Note: the PDK is modified. The flow below ran on ASAP7 with modified .lib files, in which the cells' delays, pin capacitances and power were randomly rescaled. The results are therefore not those of the original ASAP7. The other PDK files (.lef, .gds, wire RC) are unchanged.

### src/rtl/drec_multitrack_ctrl.sv
// Multi-track sample recorder/player: paces ADC/DAC off a divided tick
// and maps TRACKS address regions onto the SDRAM host FIFOs.
module drec_multitrack_ctrl #(
  parameter int ADDR_WIDTH = 24,
  parameter int DATA_WIDTH = 16,
  parameter int TRACKS     = 4,
  parameter int SAMPLE_DIV = 25,
  localparam int TB    = $clog2(TRACKS),
  localparam int OFF_W = ADDR_WIDTH - TB
) (
  input  logic                  clk,
  input  logic                  rst_n,
  input  logic                  ctl_play,
  input  logic                  ctl_rec,
  input  logic                  ctl_stop,
  input  logic [TB-1:0]         ctl_track,
  input  logic                  ctl_loop,
  output logic                  ctl_ack,
  input  logic [DATA_WIDTH-1:0] adc_data,
  output logic                  adc_enable,
  output logic [DATA_WIDTH-1:0] dac_data,
  output logic                  dac_enable,
  output logic [ADDR_WIDTH-1:0] sdram_wr_addr,
  output logic [DATA_WIDTH-1:0] sdram_wr_data,
  output logic                  sdram_wr_enable,
  output logic [ADDR_WIDTH-1:0] sdram_rd_addr,
  output logic                  sdram_rd_enable,
  input  logic [DATA_WIDTH-1:0] sdram_rd_data,
  input  logic                  sdram_rd_data_rdy,
  output logic                  sdram_rd_data_ack,
  output logic [7:0]            display
);
  localparam int CW = $clog2(SAMPLE_DIV);
  localparam logic [CW-1:0] CMAX = CW'(SAMPLE_DIV - 1);
  localparam logic [OFF_W-1:0] FULL_AT = {OFF_W{1'b1}} - OFF_W'(2);

  typedef enum logic [1:0] {
    IDLE = 2'b00,
    REC  = 2'b01,
    PLAY = 2'b10
  } state_t;

  state_t state, state_n;
  logic [CW-1:0] cnt;
  logic [OFF_W-1:0] offset, offset_n, len_cur, len_val;
  logic [OFF_W-1:0] lengths [TRACKS];
  logic [TB-1:0] track, track_n;
  logic underrun, underrun_n, pending, pending_n;
  logic tick, stop_acc, start_acc, go, pend_eff, len_we;
  logic rec_tick, under_tick, play_tick;
  logic ack_n, adc_en_n, wr_en_n, rd_en_n, dac_en_n, rd_ack_n;
  logic [ADDR_WIDTH-1:0] wr_addr_n, rd_addr_n;
  logic [DATA_WIDTH-1:0] wr_data_n, dac_data_n;

  assign tick      = (cnt == CMAX);
  assign len_cur   = lengths[track];
  assign stop_acc  = ctl_stop;
  assign start_acc = !ctl_stop && (ctl_rec || ctl_play)
                     && (state == IDLE) && !pending;
  assign go        = tick && !stop_acc && !start_acc;
  // a word landing on the tick edge still counts as on time
  assign pend_eff   = pending && !sdram_rd_data_rdy;
  assign rec_tick   = go && (state == REC);
  assign under_tick = go && (state == PLAY) && pend_eff;
  assign play_tick  = go && (state == PLAY) && !pend_eff;

  assign display = {state[0], state[1], underrun, 1'b0,
                    offset[OFF_W-1 -: 4]};

  always_comb begin
    state_n    = state;
    offset_n   = offset;
    track_n    = track;
    underrun_n = underrun;
    pending_n  = pending;
    len_we     = 1'b0;
    len_val    = offset;
    ack_n      = ctl_play | ctl_rec | ctl_stop;
    adc_en_n   = 1'b0;
    wr_en_n    = 1'b0;
    rd_en_n    = 1'b0;
    dac_en_n   = 1'b0;
    rd_ack_n   = 1'b0;
    wr_addr_n  = sdram_wr_addr;
    wr_data_n  = sdram_wr_data;
    rd_addr_n  = sdram_rd_addr;
    dac_data_n = dac_data;
    if (sdram_rd_data_rdy) begin
      rd_ack_n  = 1'b1;
      pending_n = 1'b0;
      if (pending && state == PLAY && !stop_acc) begin
        dac_en_n   = 1'b1;
        dac_data_n = sdram_rd_data;
      end
    end
    unique case (1'b1)
      stop_acc: begin
        if (state == REC) len_we = 1'b1;
        state_n    = IDLE;
        offset_n   = '0;
        underrun_n = 1'b0;
      end
      start_acc: begin
        state_n    = ctl_rec ? REC : PLAY;
        track_n    = ctl_track;
        offset_n   = '0;
        underrun_n = 1'b0;
      end
      rec_tick: begin
        adc_en_n  = 1'b1;
        wr_en_n   = 1'b1;
        wr_data_n = adc_data;
        wr_addr_n = {track, offset};
        offset_n  = offset + 1'b1;
        if (offset == FULL_AT) begin
          state_n = IDLE;
          len_we  = 1'b1;
          len_val = offset + 1'b1;
        end
      end
      under_tick: begin
        underrun_n = 1'b1;
        dac_en_n   = 1'b1;
      end
      play_tick: begin
        if (len_cur == '0) begin
          state_n = IDLE;
        end else if (offset != len_cur) begin
          rd_en_n   = 1'b1;
          rd_addr_n = {track, offset};
          offset_n  = offset + 1'b1;
          pending_n = 1'b1;
        end else if (ctl_loop) begin
          rd_en_n   = 1'b1;
          rd_addr_n = {track, {OFF_W{1'b0}}};
          offset_n  = OFF_W'(1);
          pending_n = 1'b1;
        end else begin
          state_n = IDLE;
        end
      end
      default: ;
    endcase
  end

  always_ff @(posedge clk or negedge rst_n) begin
    if (!rst_n) begin
      state             <= IDLE;
      cnt               <= '0;
      offset            <= '0;
      track             <= '0;
      underrun          <= 1'b0;
      pending           <= 1'b0;
      for (int i = 0; i < TRACKS; i++) lengths[i] <= '0;
      ctl_ack           <= 1'b0;
      adc_enable        <= 1'b0;
      dac_enable        <= 1'b0;
      dac_data          <= '0;
      sdram_wr_enable   <= 1'b0;
      sdram_wr_addr     <= '0;
      sdram_wr_data     <= '0;
      sdram_rd_enable   <= 1'b0;
      sdram_rd_addr     <= '0;
      sdram_rd_data_ack <= 1'b0;
    end else begin
      state             <= state_n;
      cnt               <= tick ? '0 : cnt + 1'b1;
      offset            <= offset_n;
      track             <= track_n;
      underrun          <= underrun_n;
      pending           <= pending_n;
      if (len_we) lengths[track] <= len_val;
      ctl_ack           <= ack_n;
      adc_enable        <= adc_en_n;
      dac_enable        <= dac_en_n;
      dac_data          <= dac_data_n;
      sdram_wr_enable   <= wr_en_n;
      sdram_wr_addr     <= wr_addr_n;
      sdram_wr_data     <= wr_data_n;
      sdram_rd_enable   <= rd_en_n;
      sdram_rd_addr     <= rd_addr_n;
      sdram_rd_data_ack <= rd_ack_n;
    end
  end
endmodule

### config.mk
export PLATFORM = asap7
export DESIGN_NAME = drec_multitrack_ctrl
export DESIGN_NICKNAME = d
export VERILOG_FILES = /design/src/rtl/drec_multitrack_ctrl.sv
export SDC_FILE = /design/constraint.sdc
export NUM_CORES = 1
export LEC_CHECK = 0
export BUFFER_PORTS_ARGS = -buffer_cell BUFx3_ASAP7_75t_R
export CORE_ASPECT_RATIO = 1.75
export CORE_UTILIZATION = 50
export CORNER = WC
export CTS_BUF_LIST = BUFx4_ASAP7_75t_R BUFx8_ASAP7_75t_R
export DETAILED_ROUTE_END_ITERATION = 6
export GPL_ROUTABILITY_DRIVEN = 0
export HOLD_SLACK_MARGIN = 6.0
export PLACE_DENSITY_LB_ADDON = 0.2
export SYNTH_ARGS = -nofsm -noshare
export SYNTH_HDL_FRONTEND = slang
export SYNTH_SLANG_ARGS = --single-unit
export WC_NLDM_LIB_FILES = /design/modified/asap7sc7p5t_AO_RVT_SS_nldm_211120.lib /design/modified/asap7sc7p5t_INVBUF_RVT_SS_nldm_220122.lib /design/modified/asap7sc7p5t_OA_RVT_SS_nldm_211120.lib /design/modified/asap7sc7p5t_SIMPLE_RVT_SS_nldm_211120.lib /design/modified/asap7sc7p5t_SEQ_RVT_SS_nldm_220123.lib
### constraint.sdc
# times in ps, capacitances in fF
create_clock -name clk -period 870 [get_ports clk]
set_input_delay 43.5 -clock clk [delete_from_list [all_inputs] [get_ports clk]]
set_output_delay 43.5 -clock clk [all_outputs]
set_load 1 [all_outputs]
### asap7_excerpts/config.mk
# From asap7/config.mk (excerpt)
# A value set with ?= is a default, which the design's own settings replace.
export DONT_USE_CELLS          = *x1p*_ASAP7* *xp*_ASAP7*
export DONT_USE_CELLS          += SDF* ICG*
export IO_PLACER_H             ?= M4
export IO_PLACER_V             ?= M5
export PLACE_DENSITY ?= 0.60
export MIN_ROUTING_LAYER       ?= M2
export MIN_CLK_ROUTING_LAYER   ?= M4
export MAX_ROUTING_LAYER       ?= M7
### asap7_excerpts/tech.lef
# From asap7/lef/asap7_tech_1x_201209.lef (excerpt)
LAYER M2
  TYPE ROUTING ;
  DIRECTION HORIZONTAL ;
  WIDTH 0.018 ;
  PITCH 0.045 0.036 ;
END M2
LAYER M3
  TYPE ROUTING ;
  DIRECTION VERTICAL ;
  PITCH 0.036 ;
  WIDTH 0.018 ;
END M3
LAYER M4
  TYPE ROUTING ;
  DIRECTION HORIZONTAL ;
  PITCH 0.048 ;
  WIDTH 0.024 ;
END M4
LAYER M5
  TYPE ROUTING ;
  DIRECTION VERTICAL ;
  PITCH 0.048 ;
  WIDTH 0.024 ;
END M5
LAYER M6
  TYPE ROUTING ;
  DIRECTION HORIZONTAL ;
  PITCH 0.064 ;
  WIDTH 0.032 ;
END M6
LAYER M7
  TYPE ROUTING ;
  DIRECTION VERTICAL ;
  PITCH 0.064 ;
  WIDTH 0.032 ;
  TYPE ROUTING ;
  DIRECTION VERTICAL ;
END M7
# From asap7/lef/asap7sc7p5t_28_R_1x_220121a.lef (excerpt)
SITE asap7sc7p5t
  CLASS CORE ;
  SIZE 0.054 BY 0.270 ;
END asap7sc7p5t
### asap7_excerpts/setRC.tcl
# From asap7/setRC.tcl (excerpt)
# Resistance in kohm and capacitance in fF, per um of wire. Final timing uses extracted values instead.
set_layer_rc -layer M2 -resistance 4.62311E-02 -capacitance 1.84542E-01
set_layer_rc -layer M3 -resistance 3.63251E-02 -capacitance 1.53955E-01
set_layer_rc -layer M4 -resistance 2.03083E-02 -capacitance 1.89434E-01
set_layer_rc -layer M5 -resistance 1.93005E-02 -capacitance 1.71593E-01
set_layer_rc -layer M6 -resistance 1.18619E-02 -capacitance 1.76146E-01
set_layer_rc -layer M7 -resistance 1.25311E-02 -capacitance 1.47030E-01
set_wire_rc -signal -resistance 3.23151E-02 -capacitance 1.73323E-01
set_wire_rc -clock -resistance 5.13971E-02 -capacitance 1.44549E-01
### asap7_excerpts/modified/cells.lib
/* Modified .lib (not the original ASAP7 values) */
/* Excerpt of the modified library that the flow read. It holds, for a selection of cell families,
   the type with the most instances after synthesis of the first run. It also covers part of the
   worst setup path after synthesis of the first run. Delay tables are given for some arcs of that
   path, cut to the rows and columns near its slews and loads. Where several tables fit an arc's
   edges, the slowest sets its delay; tables that set no delay on this path are left out. The other
   tables are samples, cut to their first index points. All files have the units and conditions of
   the first. Everything else is left out. */
/* /design/modified/asap7sc7p5t_AO_RVT_SS_nldm_211120.lib (modified) */
library (asap7sc7p5t_AO_RVT_SS_nldm_211120) {
  delay_model : table_lookup;
  capacitive_load_unit (1,ff);
  leakage_power_unit : "1pW";
  time_unit : "1ps";
  voltage_unit : "1V";
  nom_voltage : 0.63;
  lu_table_template (delay_template_7x7_x1) {
    variable_1 : input_net_transition;
    variable_2 : total_output_net_capacitance;
  }
  cell (AO22x1_ASAP7_75t_R) {
    area : 0.13122;
    leakage_power () {
      value : 1827.25;
    }
    pin (Y) {
      direction : output;
      function : "(A1 * A2) + (B1 * B2)";
    }
    pin (A1) {
      direction : input;
      capacitance : 0.281406;
    }
    pin (A2) {
      direction : input;
      capacitance : 0.30835;
    }
    pin (B1) {
      direction : input;
      capacitance : 0.299546;
    }
    pin (B2) {
      direction : input;
      capacitance : 0.320259;
    }
  }
  cell (AO22x2_ASAP7_75t_R) {
    area : 0.1458;
    pin (Y) {
      direction : output;
      function : "(A1 * A2) + (B1 * B2)";
      timing () {
        related_pin : "A2";
        timing_sense : positive_unate;
        timing_type : combinational;
        when : "(A1 * !B1 * B2)";
        cell_rise (delay_template_7x7_x1) {
          index_1 ("10, 20, 40");
          index_2 ("1.44, 2.88, 5.76");
          values ( \
            "25.8894, 30.5129, 38.4215", \
            "28.2653, 32.8697, 40.8081", \
            "33.5338, 38.1349, 46.074" \
          );
        }
      }
    }
    pin (A1) {
      direction : input;
      capacitance : 0.381376;
    }
    pin (A2) {
      direction : input;
      capacitance : 0.418598;
    }
    pin (B1) {
      direction : input;
      capacitance : 0.408497;
    }
    pin (B2) {
      direction : input;
      capacitance : 0.440244;
    }
  }
}
/* /design/modified/asap7sc7p5t_INVBUF_RVT_SS_nldm_220122.lib (modified) */
library (asap7sc7p5t_INVBUF_RVT_SS_nldm_211120) {
  lu_table_template (delay_template_7x7_x1) {
    variable_1 : input_net_transition;
    variable_2 : total_output_net_capacitance;
  }
  cell (BUFx2_ASAP7_75t_R) {
    area : 0.0729;
    leakage_power () {
      value : 2847.71;
    }
    pin (Y) {
      direction : output;
      function : "A";
    }
    pin (A) {
      direction : input;
      capacitance : 0.450785;
    }
  }
  cell (BUFx6f_ASAP7_75t_R) {
    area : 0.1458;
    pin (Y) {
      direction : output;
      function : "A";
      timing () {
        related_pin : "A";
        timing_sense : positive_unate;
        timing_type : combinational;
        cell_fall (delay_template_7x7_x1) {
          index_1 ("20, 40");
          index_2 ("2.88, 5.76, 11.52");
          values ( \
            "33.1294, 37.0214, 43.5138", \
            "41.0421, 44.9606, 51.419" \
          );
        }
      }
    }
    pin (A) {
      direction : input;
      capacitance : 0.996124;
    }
  }
  cell (INVx1_ASAP7_75t_R) {
    area : 0.04374;
    leakage_power () {
      value : 1117.31;
    }
    pin (Y) {
      direction : output;
      function : "!A";
      timing () {
        related_pin : "A";
        timing_sense : negative_unate;
        timing_type : combinational;
        cell_rise (delay_template_7x7_x1) {
          index_1 ("5, 10");
          index_2 ("0.72, 1.44, 2.88");
          values ( \
            "8.84307, 13.0147, 21.252", \
            "10.4179, 14.6183, 22.8651" \
          );
        }
      }
    }
    pin (A) {
      direction : input;
      capacitance : 0.44565;
    }
  }
}
/* /design/modified/asap7sc7p5t_OA_RVT_SS_nldm_211120.lib (modified) */
library (asap7sc7p5t_OA_RVT_SS_nldm_211120) {
  lu_table_template (delay_template_7x7_x1) {
    variable_1 : input_net_transition;
    variable_2 : total_output_net_capacitance;
  }
  power_lut_template (power_template_7x7_x1) {
    variable_1 : input_transition_time;
    variable_2 : total_output_net_capacitance;
  }
  cell (OA211x2_ASAP7_75t_R) {
    area : 0.11664;
    pin (Y) {
      direction : output;
      function : "(A1 * B * C) + (A2 * B * C)";
      timing () {
        related_pin : "A1";
        timing_sense : positive_unate;
        timing_type : combinational;
        cell_fall (delay_template_7x7_x1) {
          index_1 ("20, 40");
          index_2 ("1.44, 2.88, 5.76");
          values ( \
            "33.4247, 37.3272, 43.4954", \
            "36.4071, 40.3126, 46.5224" \
          );
        }
      }
    }
    pin (A1) {
      direction : input;
      capacitance : 0.466094;
    }
    pin (A2) {
      direction : input;
      capacitance : 0.495845;
    }
    pin (B) {
      direction : input;
      capacitance : 0.37589;
    }
    pin (C) {
      direction : input;
      capacitance : 0.386411;
    }
  }
  cell (OA21x2_ASAP7_75t_R) {
    area : 0.10206;
    leakage_power () {
      value : 4517.18;
    }
    pin (Y) {
      direction : output;
      function : "(A1 * B) + (A2 * B)";
      internal_power () {
        related_pin : "B";
        when : "(!A1 * A2)";
        rise_power (power_template_7x7_x1) {
          index_1 ("5, 10");
          index_2 ("1.44, 2.88");
          values ( \
            "0.154172, 0.160945", \
            "0.152015, 0.158549" \
          );
        }
      }
    }
    pin (A1) {
      direction : input;
      capacitance : 0.528395;
    }
    pin (A2) {
      direction : input;
      capacitance : 0.559212;
    }
    pin (B) {
      direction : input;
      capacitance : 0.547556;
    }
  }
}
/* /design/modified/asap7sc7p5t_SIMPLE_RVT_SS_nldm_211120.lib (modified) */
library (asap7sc7p5t_SIMPLE_RVT_SS_nldm_211120) {
  lu_table_template (delay_template_7x7_x1) {
    variable_1 : input_net_transition;
    variable_2 : total_output_net_capacitance;
  }
  power_lut_template (power_template_7x7_x1) {
    variable_1 : input_transition_time;
    variable_2 : total_output_net_capacitance;
  }
  cell (AND2x2_ASAP7_75t_R) {
    area : 0.08748;
    leakage_power () {
      value : 2664.98;
    }
    pin (Y) {
      direction : output;
      function : "(A * B)";
      timing () {
        related_pin : "A";
        timing_sense : positive_unate;
        timing_type : combinational;
        cell_rise (delay_template_7x7_x1) {
          index_1 ("5, 10, 20");
          index_2 ("1.44, 2.88, 5.76");
          values ( \
            "21.2487, 25.5093, 33.0135", \
            "22.3195, 26.578, 34.0874", \
            "24.2866, 28.5318, 36.0389" \
          );
        }
      }
    }
    pin (A) {
      direction : input;
      capacitance : 0.362472;
    }
    pin (B) {
      direction : input;
      capacitance : 0.397214;
    }
  }
  cell (NAND2x1_ASAP7_75t_R) {
    area : 0.08748;
    leakage_power () {
      value : 1846.02;
    }
    pin (Y) {
      direction : output;
      function : "(!A) + (!B)";
      timing () {
        related_pin : "A";
        timing_sense : negative_unate;
        timing_type : combinational;
        cell_rise (delay_template_7x7_x1) {
          index_1 ("5, 10, 20");
          index_2 ("0.72, 1.44, 2.88");
          values ( \
            "9.35964, 12.3275, 18.138", \
            "10.3877, 13.381, 19.2157", \
            "12.5998, 15.5749, 21.4098" \
          );
        }
      }
      internal_power () {
        related_pin : "B";
        rise_power (power_template_7x7_x1) {
          index_1 ("5, 10");
          index_2 ("0.72, 1.44, 2.88");
          values ( \
            "0.0959971, 0.0989997, 0.101184", \
            "0.0920545, 0.0958142, 0.0984182" \
          );
        }
      }
    }
    pin (A) {
      direction : input;
      capacitance : 0.841658;
    }
    pin (B) {
      direction : input;
      capacitance : 0.841244;
    }
  }
  cell (NOR2x1_ASAP7_75t_R) {
    area : 0.08748;
    leakage_power () {
      value : 1514.83;
    }
    pin (Y) {
      direction : output;
      function : "(!A * !B)";
      timing () {
        related_pin : "A";
        timing_sense : negative_unate;
        timing_type : combinational;
        cell_rise (delay_template_7x7_x1) {
          index_1 ("5, 10");
          index_2 ("0.72, 1.44, 2.88");
          values ( \
            "16.3153, 21.7559, 32.5184", \
            "18.2249, 23.7058, 34.5125" \
          );
        }
      }
    }
    pin (A) {
      direction : input;
      capacitance : 0.949607;
    }
    pin (B) {
      direction : input;
      capacitance : 0.965211;
    }
  }
  cell (OR3x1_ASAP7_75t_R) {
    area : 0.08748;
    leakage_power () {
      value : 2355.41;
    }
    pin (Y) {
      direction : output;
      function : "(A) + (B) + (C)";
    }
    pin (A) {
      direction : input;
      capacitance : 0.472294;
    }
    pin (B) {
      direction : input;
      capacitance : 0.439377;
    }
    pin (C) {
      direction : input;
      capacitance : 0.439825;
    }
  }
  cell (OR5x1_ASAP7_75t_R) {
    area : 0.11664;
    pin (Y) {
      direction : output;
      function : "(A) + (B) + (C) + (D) + (E)";
      timing () {
        related_pin : "A";
        timing_sense : positive_unate;
        timing_type : combinational;
        cell_fall (delay_template_7x7_x1) {
          index_1 ("5, 10, 20");
          index_2 ("0.72, 1.44");
          values ( \
            "51.0871, 57.2555", \
            "51.5463, 57.7028", \
            "52.9046, 59.0663" \
          );
        }
      }
    }
    pin (A) {
      direction : input;
      capacitance : 0.41543;
    }
    pin (B) {
      direction : input;
      capacitance : 0.373876;
    }
    pin (C) {
      direction : input;
      capacitance : 0.372547;
    }
    pin (D) {
      direction : input;
      capacitance : 0.373648;
    }
    pin (E) {
      direction : input;
      capacitance : 0.405636;
    }
  }
  cell (TIEHIx1_ASAP7_75t_R) {
    area : 0.04374;
    leakage_power () {
      value : 2.27961;
    }
    pin (H) {
      direction : output;
      function : "1";
    }
  }
  cell (XNOR2x2_ASAP7_75t_R) {
    area : 0.16038;
    leakage_power () {
      value : 5182.34;
    }
    pin (Y) {
      direction : output;
      function : "(A * B) + (!A * !B)";
      timing () {
        related_pin : "A";
        timing_sense : positive_unate;
        timing_type : combinational;
        when : "B";
        cell_rise (delay_template_7x7_x1) {
          index_1 ("5, 10, 20");
          index_2 ("1.44, 2.88, 5.76");
          values ( \
            "19.3355, 22.9039, 29.0695", \
            "20.138, 23.7076, 29.8738", \
            "21.7195, 25.2826, 31.4507" \
          );
        }
      }
    }
    pin (A) {
      direction : input;
      capacitance : 0.884147;
    }
    pin (B) {
      direction : input;
      capacitance : 0.841615;
    }
  }
}
/* /design/modified/asap7sc7p5t_SEQ_RVT_SS_nldm_220123.lib (modified) */
library (asap7sc7p5t_SEQ_RVT_SS_nldm_220123) {
  lu_table_template (delay_template_7x7) {
    variable_1 : input_net_transition;
    variable_2 : total_output_net_capacitance;
  }
  power_lut_template (passive_power_template_7x1) {
    variable_1 : input_transition_time;
  }
  cell (DFFASRHQNx1_ASAP7_75t_R) {
    area : 0.37908;
    leakage_power () {
      value : 5045.53;
    }
    pin (QN) {
      direction : output;
      function : "IQN";
      timing () {
        related_pin : "CLK";
        timing_sense : non_unate;
        timing_type : rising_edge;
        cell_fall (delay_template_7x7) {
          index_1 ("5, 10");
          index_2 ("0.72, 1.44, 2.88, 5.76");
          values ( \
            "78.7384, 87.9044, 101.816, 121.955", \
            "80.5339, 89.7206, 103.635, 123.76" \
          );
        }
      }
    }
    pin (CLK) {
      direction : input;
      capacitance : 0.48172;
      internal_power () {
        when : "(!D * !RESETN * !SETN * !QN)";
        rise_power (passive_power_template_7x1) {
          index_1 ("5, 10");
          values ( \
            "0.14222, 0.141166" \
          );
        }
      }
    }
    pin (D) {
      direction : input;
      capacitance : 0.58587;
    }
    pin (RESETN) {
      direction : input;
      capacitance : 0.781468;
    }
    pin (SETN) {
      direction : input;
      capacitance : 1.13932;
    }
    ff (IQN,IQNN) {
      clear : "!SETN";
      clocked_on : "CLK";
      next_state : "!D";
      preset : "!RESETN";
    }
  }
}
(results with the modified .lib)
---- The excerpt's cells in the synthesized netlist of the first run ----
cells by type
  cell                           count  total area (µm²)
  DFFASRHQNx1                    206    78.090
  INVx1                          166    7.261
  OA21x2                         149    15.207
  NAND2x1                        133    11.635
  BUFx2                          105    7.654
  OR3x1                          66     5.774
  OA211x2                        41     4.782
  AO22x1                         39     5.118
  NOR2x1                         31     2.712
  AND2x2                         28     2.449
  OR5x1                          11     1.283
  XNOR2x2                        9      1.443
  BUFx6f                         8      1.166
  AO22x2                         6      0.875
  TIEHIx1                        1      0.044
  types not in the excerpt (18)  177    18.939
  total                          1,176  164.433

---- Cell delays on the worst setup path before layout of the first run ----
Ideal clock, no wire load.
start of the path
  kind .................................... reg-to-reg
  clock arrival at the launching flip-flop .. 0.0 ps
arcs
  cell         pins     edge in and out  input slew (ps)  fanout  load capacitance (fF)  arc delay (ps)
  DFFASRHQNx1  CLK->QN  rise->fall       0.0              1       1.94                   90.9
  BUFx12f      A->Y     fall->fall       49.1             10      9.64                   46.7
  BUFx2        A->Y     fall->fall       20.0             10      4.67                   48.9
  OA211x2      A1->Y    fall->fall       34.9             3       1.90                   36.9
  OR3x1        B->Y     fall->fall       17.2             1       0.28                   36.2
  AO22x1       A1->Y    fall->fall       13.4             1       0.41                   29.2
  OR5x1        A->Y     fall->fall       11.4             1       0.37                   48.8
  OR5x1        D->Y     fall->fall       19.4             1       1.00                   65.4
  BUFx6f       A->Y     fall->fall       25.4             6       4.36                   37.3
  OAI21x1      A2->Y    fall->rise       17.1             9       4.09                   25.4
  BUFx3        A->Y     rise->rise       44.0             10      3.28                   45.5
  AO32x1       A3->Y    rise->rise       26.2             1       0.42                   27.3
  AO22x2       A2->Y    rise->rise       13.7             1       0.84                   24.8
  BUFx4f       A->Y     rise->rise       13.4             1       0.59                   25.4
end of the path
  arrival ................................. 588.6 ps
  data required time ...................... 837.6 ps
  setup slack ............................. 249.0 ps

(results with the modified .lib)
==> results of run 1 <==
==> worst max-delay path: stages, from the launching register on <==
cell	delay, ps
DFFASRHQNx1	101
BUFx6f	86
NAND2x1	19
OA211x2	42
OR3x1	38
AO22x1	31
OR5x1	59
OR5x1	93
OAI21x1	112
AO32x1	51
AO22x2	27
==> metrics by stage <==
step / instances / hold WS [ps] / power [µW] / util (%) / cell area, µm²
after floorplan: 1381 / 15.82 / 599.1 / - / 173.4
after detailed placement: 1565 / 58.27 / 652.6 / 55.47 / 180.1
after global placement: 1565 / 58.84 / 649.0 / 55.47 / 180.1
after CTS: 1735 / 8.300 / 860.9 / 60.24 / 195.5
after global routing: 1735 / 6.452 / 893.8 / 60.24 / 195.5
final: 1735 / 14.34 / 862.7 / 60.24 / 195.5
==> cell type report <==
class	count	area share, %
flip-flops and latches	206	39.94
tie cells	207	4.631
clock buffers	37	2.938
repair buffers	273	11.59
inverters	166	3.713
well taps	176	2.625
multi-input cells	660	34.23
clock inverters	10	0.3355
==> flip-flops by register name (all words and copies together) (netlist names), 2 cells and up <==
name	count
track	2
sdram_wr_data	16
sdram_rd_addr	24
offset	22
lengths	88
sdram_wr_addr	24
state	2
cnt	5
dac_data	16
==> metal layers <==
metal	vias up	global-route usage (%)	part of all wire, %
M2	6687	23.84	34
M4	71	2.346	9.1
M1	4371	-	-
M6	0	0	0
M7	-	0	0
M3	678	25.36	55
M5	0	2.150	2.1
==> power by group through the flow <==
stage | Clock (µW) | Sequential [µW] | Combinational (µW)
after floorplan | 0 | 219 | 380
after global placement | 0 | 225 | 424
after detailed placement | 0 | 225 | 427
after CTS | 194 | 223 | 444
after global routing | 201 | 227 | 465
final | 193 | 223 | 447
==> cell usage after synthesis <==
master and number:
INVx1 166, AO22x2 6, NAND2x1 133, NOR3x1 3, BUFx2 105, BUFx3 20, AO211x2 4, XOR2x2 1
BUFx12f 3, AO32x1 20, AO21x1 34, OA21x2 149, AOI22x1 1, OR4x1 23, BUFx4f 6, TIELOx1 1
TIEHIx1 1, AND3x1 9, OA211x2 41, OR3x1 66, NAND3x1 2, NOR2x1 31, AND4x1 3, AND2x4 1
XNOR2x2 9, OR5x1 11, DFFASRHQNx1 206, OAI21x1 16, BUFx6f 8, OR2x2 22, AOI21x1 8, AO22x1 39
AND2x2 28
==> worst paths after layout <==
kind	start	end	slack, ps
worst max register to register	track[0]	offset[20]	130
max in group asynchronous	rst_n	sdram_rd_addr[11]	769
worst min-delay path	rst_n	dac_data[13]	14
worst max-delay path	track[0]	offset[20]	130
worst min register to register	underrun	underrun	73
min in group clk	ctl_rec	state[0]	15
==> cell usage in the layout, fill, tap and decap left out, types with 10 or more instances in the layout <==
| cell type | Yosys | layout |
|---|---|---|
| AND2x2 | 28 | 28 |
| AO21x1 | 34 | 34 |
| AO22x1 | 39 | 39 |
| AO32x1 | 20 | 20 |
| BUFx2 | 105 | 122 |
| BUFx3 | 20 | 143 |
| BUFx4 | 0 | 10 |
| BUFx8 | 0 | 28 |
| DFFASRHQNx1 | 206 | 206 |
| INVx1 | 166 | 166 |
| NAND2x1 | 133 | 133 |
| NOR2x1 | 31 | 31 |
| OA211x2 | 41 | 41 |
| OA21x2 | 149 | 149 |
| OAI21x1 | 16 | 16 |
| OR2x2 | 22 | 22 |
| OR3x1 | 66 | 66 |
| OR4x1 | 23 | 23 |
| OR5x1 | 11 | 11 |
| TIEHIx1 | 1 | 206 |
==> repair_timing <==
| item | 4_1_cts | 5_1_grt |
|---|---|---|
| hold endpoints to repair | 100 | 0 |
| endpoints found under the setup margin | 0 | 0 |
| hold buffers | 123 | 0 |
==> logic make-up (layout without fill, tap and decap cells) <==
| kind of cell | count (synthesis) | after routing | share of synthesized area, % |
|---|---|---|---|
| xor gates and xnor gates | 10 | 10 | 0.9754 |
| AOI/OAI and AO/OA | 318 | 318 | 21.39 |
| and+or+nand+nor | 332 | 332 | 18.35 |
| DFF | 206 | 206 | 47.49 |
| buffers and inverters | 308 | 486 | 11.75 |
| other | 2 | 207 | 0.05320 |
==> metrics.sh, run 1 <==
CLKPWRFRAC_PCT=22.3
TRITONCTS='done'
NUMBER_OF_GLOBAL_ROUTE_VIAS_BEFORE_REPAIR=10884
SYNTH_SEQUENTIAL_AREA_RATIO_PCT=47.49
HTREEDEPTH=1
SETUP_CRIT_PATH_KIND='reg -> reg'
CP_MAX_FO=77
TRACK_USAGE_PCT=11.13
TIMING.FINAL.HOLD_VIOLATIONS=0
RSZ0062_AT_GRT='false'
FINALMAXSLEWVIOLATIONS=0
STATUS='finished, final reports clean'
INTPOWER_uW=534.5
LAYOUT-AREA-OVERHEAD-VS-SYNTH_PCT=18.91
CLOCKROOTBUFFER='BUFx8'
GRT_FIRST_PASS_WIRELENGTH_MM=5.854
NETLIST-CELL-TYPE-COUNT=33
IO_PINS=135
CRITPATHLAUNCHTYPE='register'
IRDROPWORSTVDD_mV=1.900
DETAILED_PLACE_HPWL_MM=2.519
DRTITER0DRC=269
MAXCAPVIOLATIONS=0
MAX_FREQ_GHz=1.351
CP.REQUIRED_PS=974
GRT_REMAINING_OVERFLOW=0
YOSYSWARNINGCOUNT=1
FINAL_PERIOD_UTILIZATION_PCT=85.06
HOLD_CLASS='in -> async'
SW_FRAC_OF_TOTAL_PCT=37.71
CLK_PATH_BUF_DEPTH=3
SETUP.WORST_PATH.END_CLASS='register'
CLOCK_INSERTION_DELAY_AT_THE_LATER_PIN_OF_THE_SKEW_REPORT_PS=137
POWER-PER-CELL-AREA_nW_PER_UM2=4412
MAX_SLEW_MARGIN_PCT=18.93
SYN-MEAN-INSTANCE-AREA_UM2=0.1398
TNS_PS=0
POSTROUTEWIRELENGTH_MM=3.794
COMB_POWER_SHARE_PCT=51.8
CLOCK-SINKS=206
WL_M4_UM=346
YOSYS.AREA.TOP_TYPE_SHARE_PCT=47.49
SYNTHTOPCELLSBYAREA='DFFASRHQNx1, OA21x2, NAND2x1'
CLOCK_SKEW_AFTER_LAYOUT_PS=8.929
NUMBER_OF_STANDARD_CELLS_AFTER_SYNTHESIS=1176
SETUP_SLACK_PS=130.0
SETUP_VIOL=0
M3_LENGTH_MM=2.075
SETUP_FIX_BUFS_POST_CTS=0
FILLER_CELL_COUNT=1703
PLACEMENT_ROWS=88
RATIO_OF_CELLS_WITH_DRIVE_ABOVE_1_IN_THE_FINAL_LAYOUT_PCT=37.27
POWER.STATIC_LEAKAGE_uW=2.872
FIRST_PASS_ITERS=4
CRITICAL_PATH_ARRIVAL_PS=844
DESIGN.DIE.AREA_UM2=408.2
LARGEST_NET_DEGREE_AT_THE_START_OF_GLOBAL_ROUTING=87
SEQCELLAREA_UM2=78.09
IO_BUFFERS=133
NETLIST_AREA_UM2=164.4
SEQ_POWER_SHARE_PCT=25.9
ANTENNA_VIOLATING_NETS_POST_ROUTE=0
ROUTE.DETAILED.WL_PER_INST_UM=2.187
DRT-VIAS-PER-INSTANCE=6.805
WORSTREGTOREGCELLS=10
WORST_SLEW_PIN_SLEW_PS=259.4
FP.COREAREA_UM2=324.6
M2WIRELENGTH_MM=1.293
FLOORPLAN.DIE.WIDTH_UM=15.71
DR_TOTAL_VIAS=11807
CTS_INSERTED_BUFFERS=27
DIE_HEIGHT_UM=25.99
SYNTHDOMINANTAREACELLTYPE='DFFASRHQNx1'
FLOORPLAN.INITIALDENSITY_PCT=50.66
NUM-NETS-FINAL=1582
LAYOUT_MIN_CYCLE_TIME_PS=740.0
MULTI_INPUT_GATE_AREA_UM2=66.94
N_ANTENNA_CELL=0
CLKSLEWWORSTSETUPHOLDPATHS_PS=26
POWER.SWITCHING_uW=325.4
POST-ROUTE-DRC-COUNT=0
YS_SEQ_ELEMENTS=206
PLACE_WS_PS=150.1
Note: power is estimated with default switching activity, not from simulation.
==> inputs of run 2 (changes only) <==
--- a/config.mk
+++ b/config.mk
@@ -14,6 +14,7 @@
 export GPL_ROUTABILITY_DRIVEN = 0
 export HOLD_SLACK_MARGIN = 6.0
 export PLACE_DENSITY_LB_ADDON = 0.2
+export RECOVER_POWER = 50
 export SYNTH_ARGS = -nofsm -noshare
 export SYNTH_HDL_FRONTEND = slang
 export SYNTH_SLANG_ARGS = --single-unit
(results with the modified .lib)
==> run 2 against run 1 <==
- the flow now finishes with violations (slew limit)
- first-iteration DRC count up 10%
- sequential power hardly changed
- register-to-register slack better by 3 ps
- global-route usage unchanged
- maximum frequency grew 0.44%
- die area unchanged
- clock-buffer cell count stayed put
- hold slack improved by 1.0 ps
- final area is 0.51% lower
- critical path type unchanged
- highest routed layer unchanged
==> metrics.sh, run 2 (same netlist as run 1, synthesis figures left out) <==
STATUS='complete, but fails checks'
FAILED_CHECKS='slew limit'
USE_M2_PCT=23.84
WORST_SLEW_PIN_SLEW_PS=543.7
CP.REQUIRED_PS=974
CRITPATHMOSTFREQUENTCELL='OR5x1'
M4_USAGE_PCT=2.346
SLOWEST_DELAY_PS=110
GRT.BUSIEST_LAYER='M3'
GRT_REMAINING_OVERFLOW=0
PLACEMENT_ROWS=88
IO_BUFFERS=133
IRDROPWORSTVDD_mV=1.847
P_TOTAL_uW=861.3
LARGEST_REG_FLOPS=88
POWER-PER-CELL-AREA_nW_PER_UM2=4427
SETUP.WORST_PATH.END_CLASS='register'
MAX_SLEW_MARGIN_PCT=-69.90
TNS_PS=0
POSTROUTEWIRELENGTH_MM=3.795
FILLER_CELL_COUNT=1734
LARGEST-REGISTER='lengths'
DETAILED_PLACE_HPWL_MM=2.519
LARGEST_NET_DEGREE_AT_THE_START_OF_GLOBAL_ROUTING=87
RATIO_OF_CELLS_WITH_DRIVE_ABOVE_1_IN_THE_FINAL_LAYOUT_PCT=37.27
MAXCAPVIOLATIONS=0
CLKSLEWWORSTSETUPHOLDPATHS_PS=25
SETUP_FIX_BUFS_POST_CTS=0
MAX_FREQ_GHz=1.357
CLOCK-SINKS=206
SETUP_CRIT_PATH_KIND='reg -> reg'
WL_M4_UM=356
LAYOUT_MIN_CYCLE_TIME_PS=736.8
RSZ0062_AT_GRT='false'
TRITONCTS='done'
FINAL_PERIOD_UTILIZATION_PCT=84.69
NUM-NETS-FINAL=1582
CLK_PATH_BUF_DEPTH=3
GRT_FIRST_PASS_WIRELENGTH_MM=5.854
N_ANTENNA_CELL=0
CRIT_CHAIN='BUFx6f, NAND2x1, OA211x2, OR3x1, AO22x1, OR5x1, OR5x1, OAI21x1, AO32x1, AO22x2'
REG.LARGEST.LIST='lengths: 88 flops, sdram_rd_addr: 24 flops, sdram_wr_addr: 24 flops'
FIRST_PASS_ITERS=4
DR_TOTAL_VIAS=11864
HOLD_CLASS='in -> reg'
TRACK_USAGE_PCT=11.13
DRTITER0DRC=297
CLOCK_SKEW_AFTER_LAYOUT_PS=9.152
CRITPATHLAUNCHTYPE='register'
GRTUSAGEM3_PCT=25.36
DRT-VIAS-PER-INSTANCE=6.838
LAYOUT-AREA-OVERHEAD-VS-SYNTH_PCT=18.31
CLOCKROOTBUFFER='BUFx8'
FINALMAXSLEWVIOLATIONS=177
TIMING.CRITICAL_PATH.BUF_INV=1
ROUTE.DETAILED.WL_PER_INST_UM=2.187
M2WIRELENGTH_MM=1.285
CRITPATHTOPFAMILY='compound AO/OA/AOI/OAI gates'
FLOORPLAN.DIE.WIDTH_UM=15.71
FINAL_CELL_MIX='DFFASRHQNx1, TIEHIx1, BUFx2'
NUMBER_OF_GLOBAL_ROUTE_VIAS_BEFORE_REPAIR=10884
CRITICAL_PATH_ARRIVAL_PS=841
TIMING.FINAL.HOLD_VIOLATIONS=0
FLOORPLAN.INITIALDENSITY_PCT=50.66
IO_PINS=135
ANTENNA_VIOLATING_NETS_POST_ROUTE=0
SETUP_VIOL=0
CRIT_PATH_TOP_DELAY_CELL='OAI21x1'
HTREEDEPTH=1
POWER.STATIC_LEAKAGE_uW=2.803
FLOP_TO_FLOP_SETUP_SLACK_PS=133
CTS_INSERTED_BUFFERS=27
CP_MAX_FO=77
DESIGN.DIE.AREA_UM2=408.2
FP.COREAREA_UM2=324.6
POST-ROUTE-DRC-COUNT=0
CLOCK_INSERTION_DELAY_AT_THE_LATER_PIN_OF_THE_SKEW_REPORT_PS=138
DIE_HEIGHT_UM=25.99
M3_LENGTH_MM=2.073
run 2: changes by cell type in the layout (fill, tap and decap cells not counted):
| cell | previous run | this run |
|---|---|---|
| BUFx3 | 143 | 101 |
| BUFx10 | 1 | 0 |
| BUFx2 | 122 | 168 |
| BUFx8 | 28 | 27 |
| BUFx6f | 6 | 4 |
run 2: worst min-delay path, stage by stage:
cell and delay, ps:
BUFx2 26, BUFx3 31, BUFx2 35, AND4x1 18, OA21x2 22
run 2: cell type report:
cell class	instances	area (µm²)	share of cell area [%]
Sequential cell	206	78.09	40.14
Clock inverter	10	0.6561	0.3373
Inverter	166	7.261	3.732
Clock buffer	37	5.745	2.953
Tap cell	176	5.132	2.638
Timing Repair Buffer	273	21.67	11.14
Tie cell	207	9.054	4.654
Multi-Input combinational cell	660	66.94	34.41
run 2: metrics by stage:
stage               instance area [µm²]  hold WS, ps  util (%)  worst slack (ps)  instances
floorplan                         173.4        15.82         -             249.0       1381
global placement                  180.1        58.84     55.47             155.4       1565
detailed placement                180.1        58.27     55.47             150.1       1565
CTS                               195.5        8.300     60.24             139.4       1735
global route                      194.5        6.452     59.93             119.2       1735
finish                            194.5        15.35     59.93             133.2       1735
run 2: layer usage:
| metal | vias up | part of all wire, % |
|---|---|---|
| M7 | - | 0 |
| M4 | 69 | 9.4 |
| M6 | 0 | 0 |
| M2 | 6718 | 34 |
| M3 | 706 | 55 |
| M1 | 4371 | - |
| M5 | 0 | 2.1 |
run 2: power breakdown:
part	internal (µW)	switching (µW)
clock network	111	82.0
logic	236	207
registers	186	36.4
run 2: what timing repair did:
item | CTS | global route
hold buffers | 123 | 0
endpoints found under the setup margin | 0 | 0
hold endpoints to repair | 100 | 0
run 2: worst paths after layout:
check	start	end	cells after the start
max in group asynchronous	rst_n	sdram_rd_addr[11]	4
max reg2reg	track[0]	offset[20]	10
min reg2reg	underrun	underrun	1
max	track[0]	offset[20]	10
min	ctl_rec	state[0]	5
min in group asynchronous	rst_n	lengths[12]	4
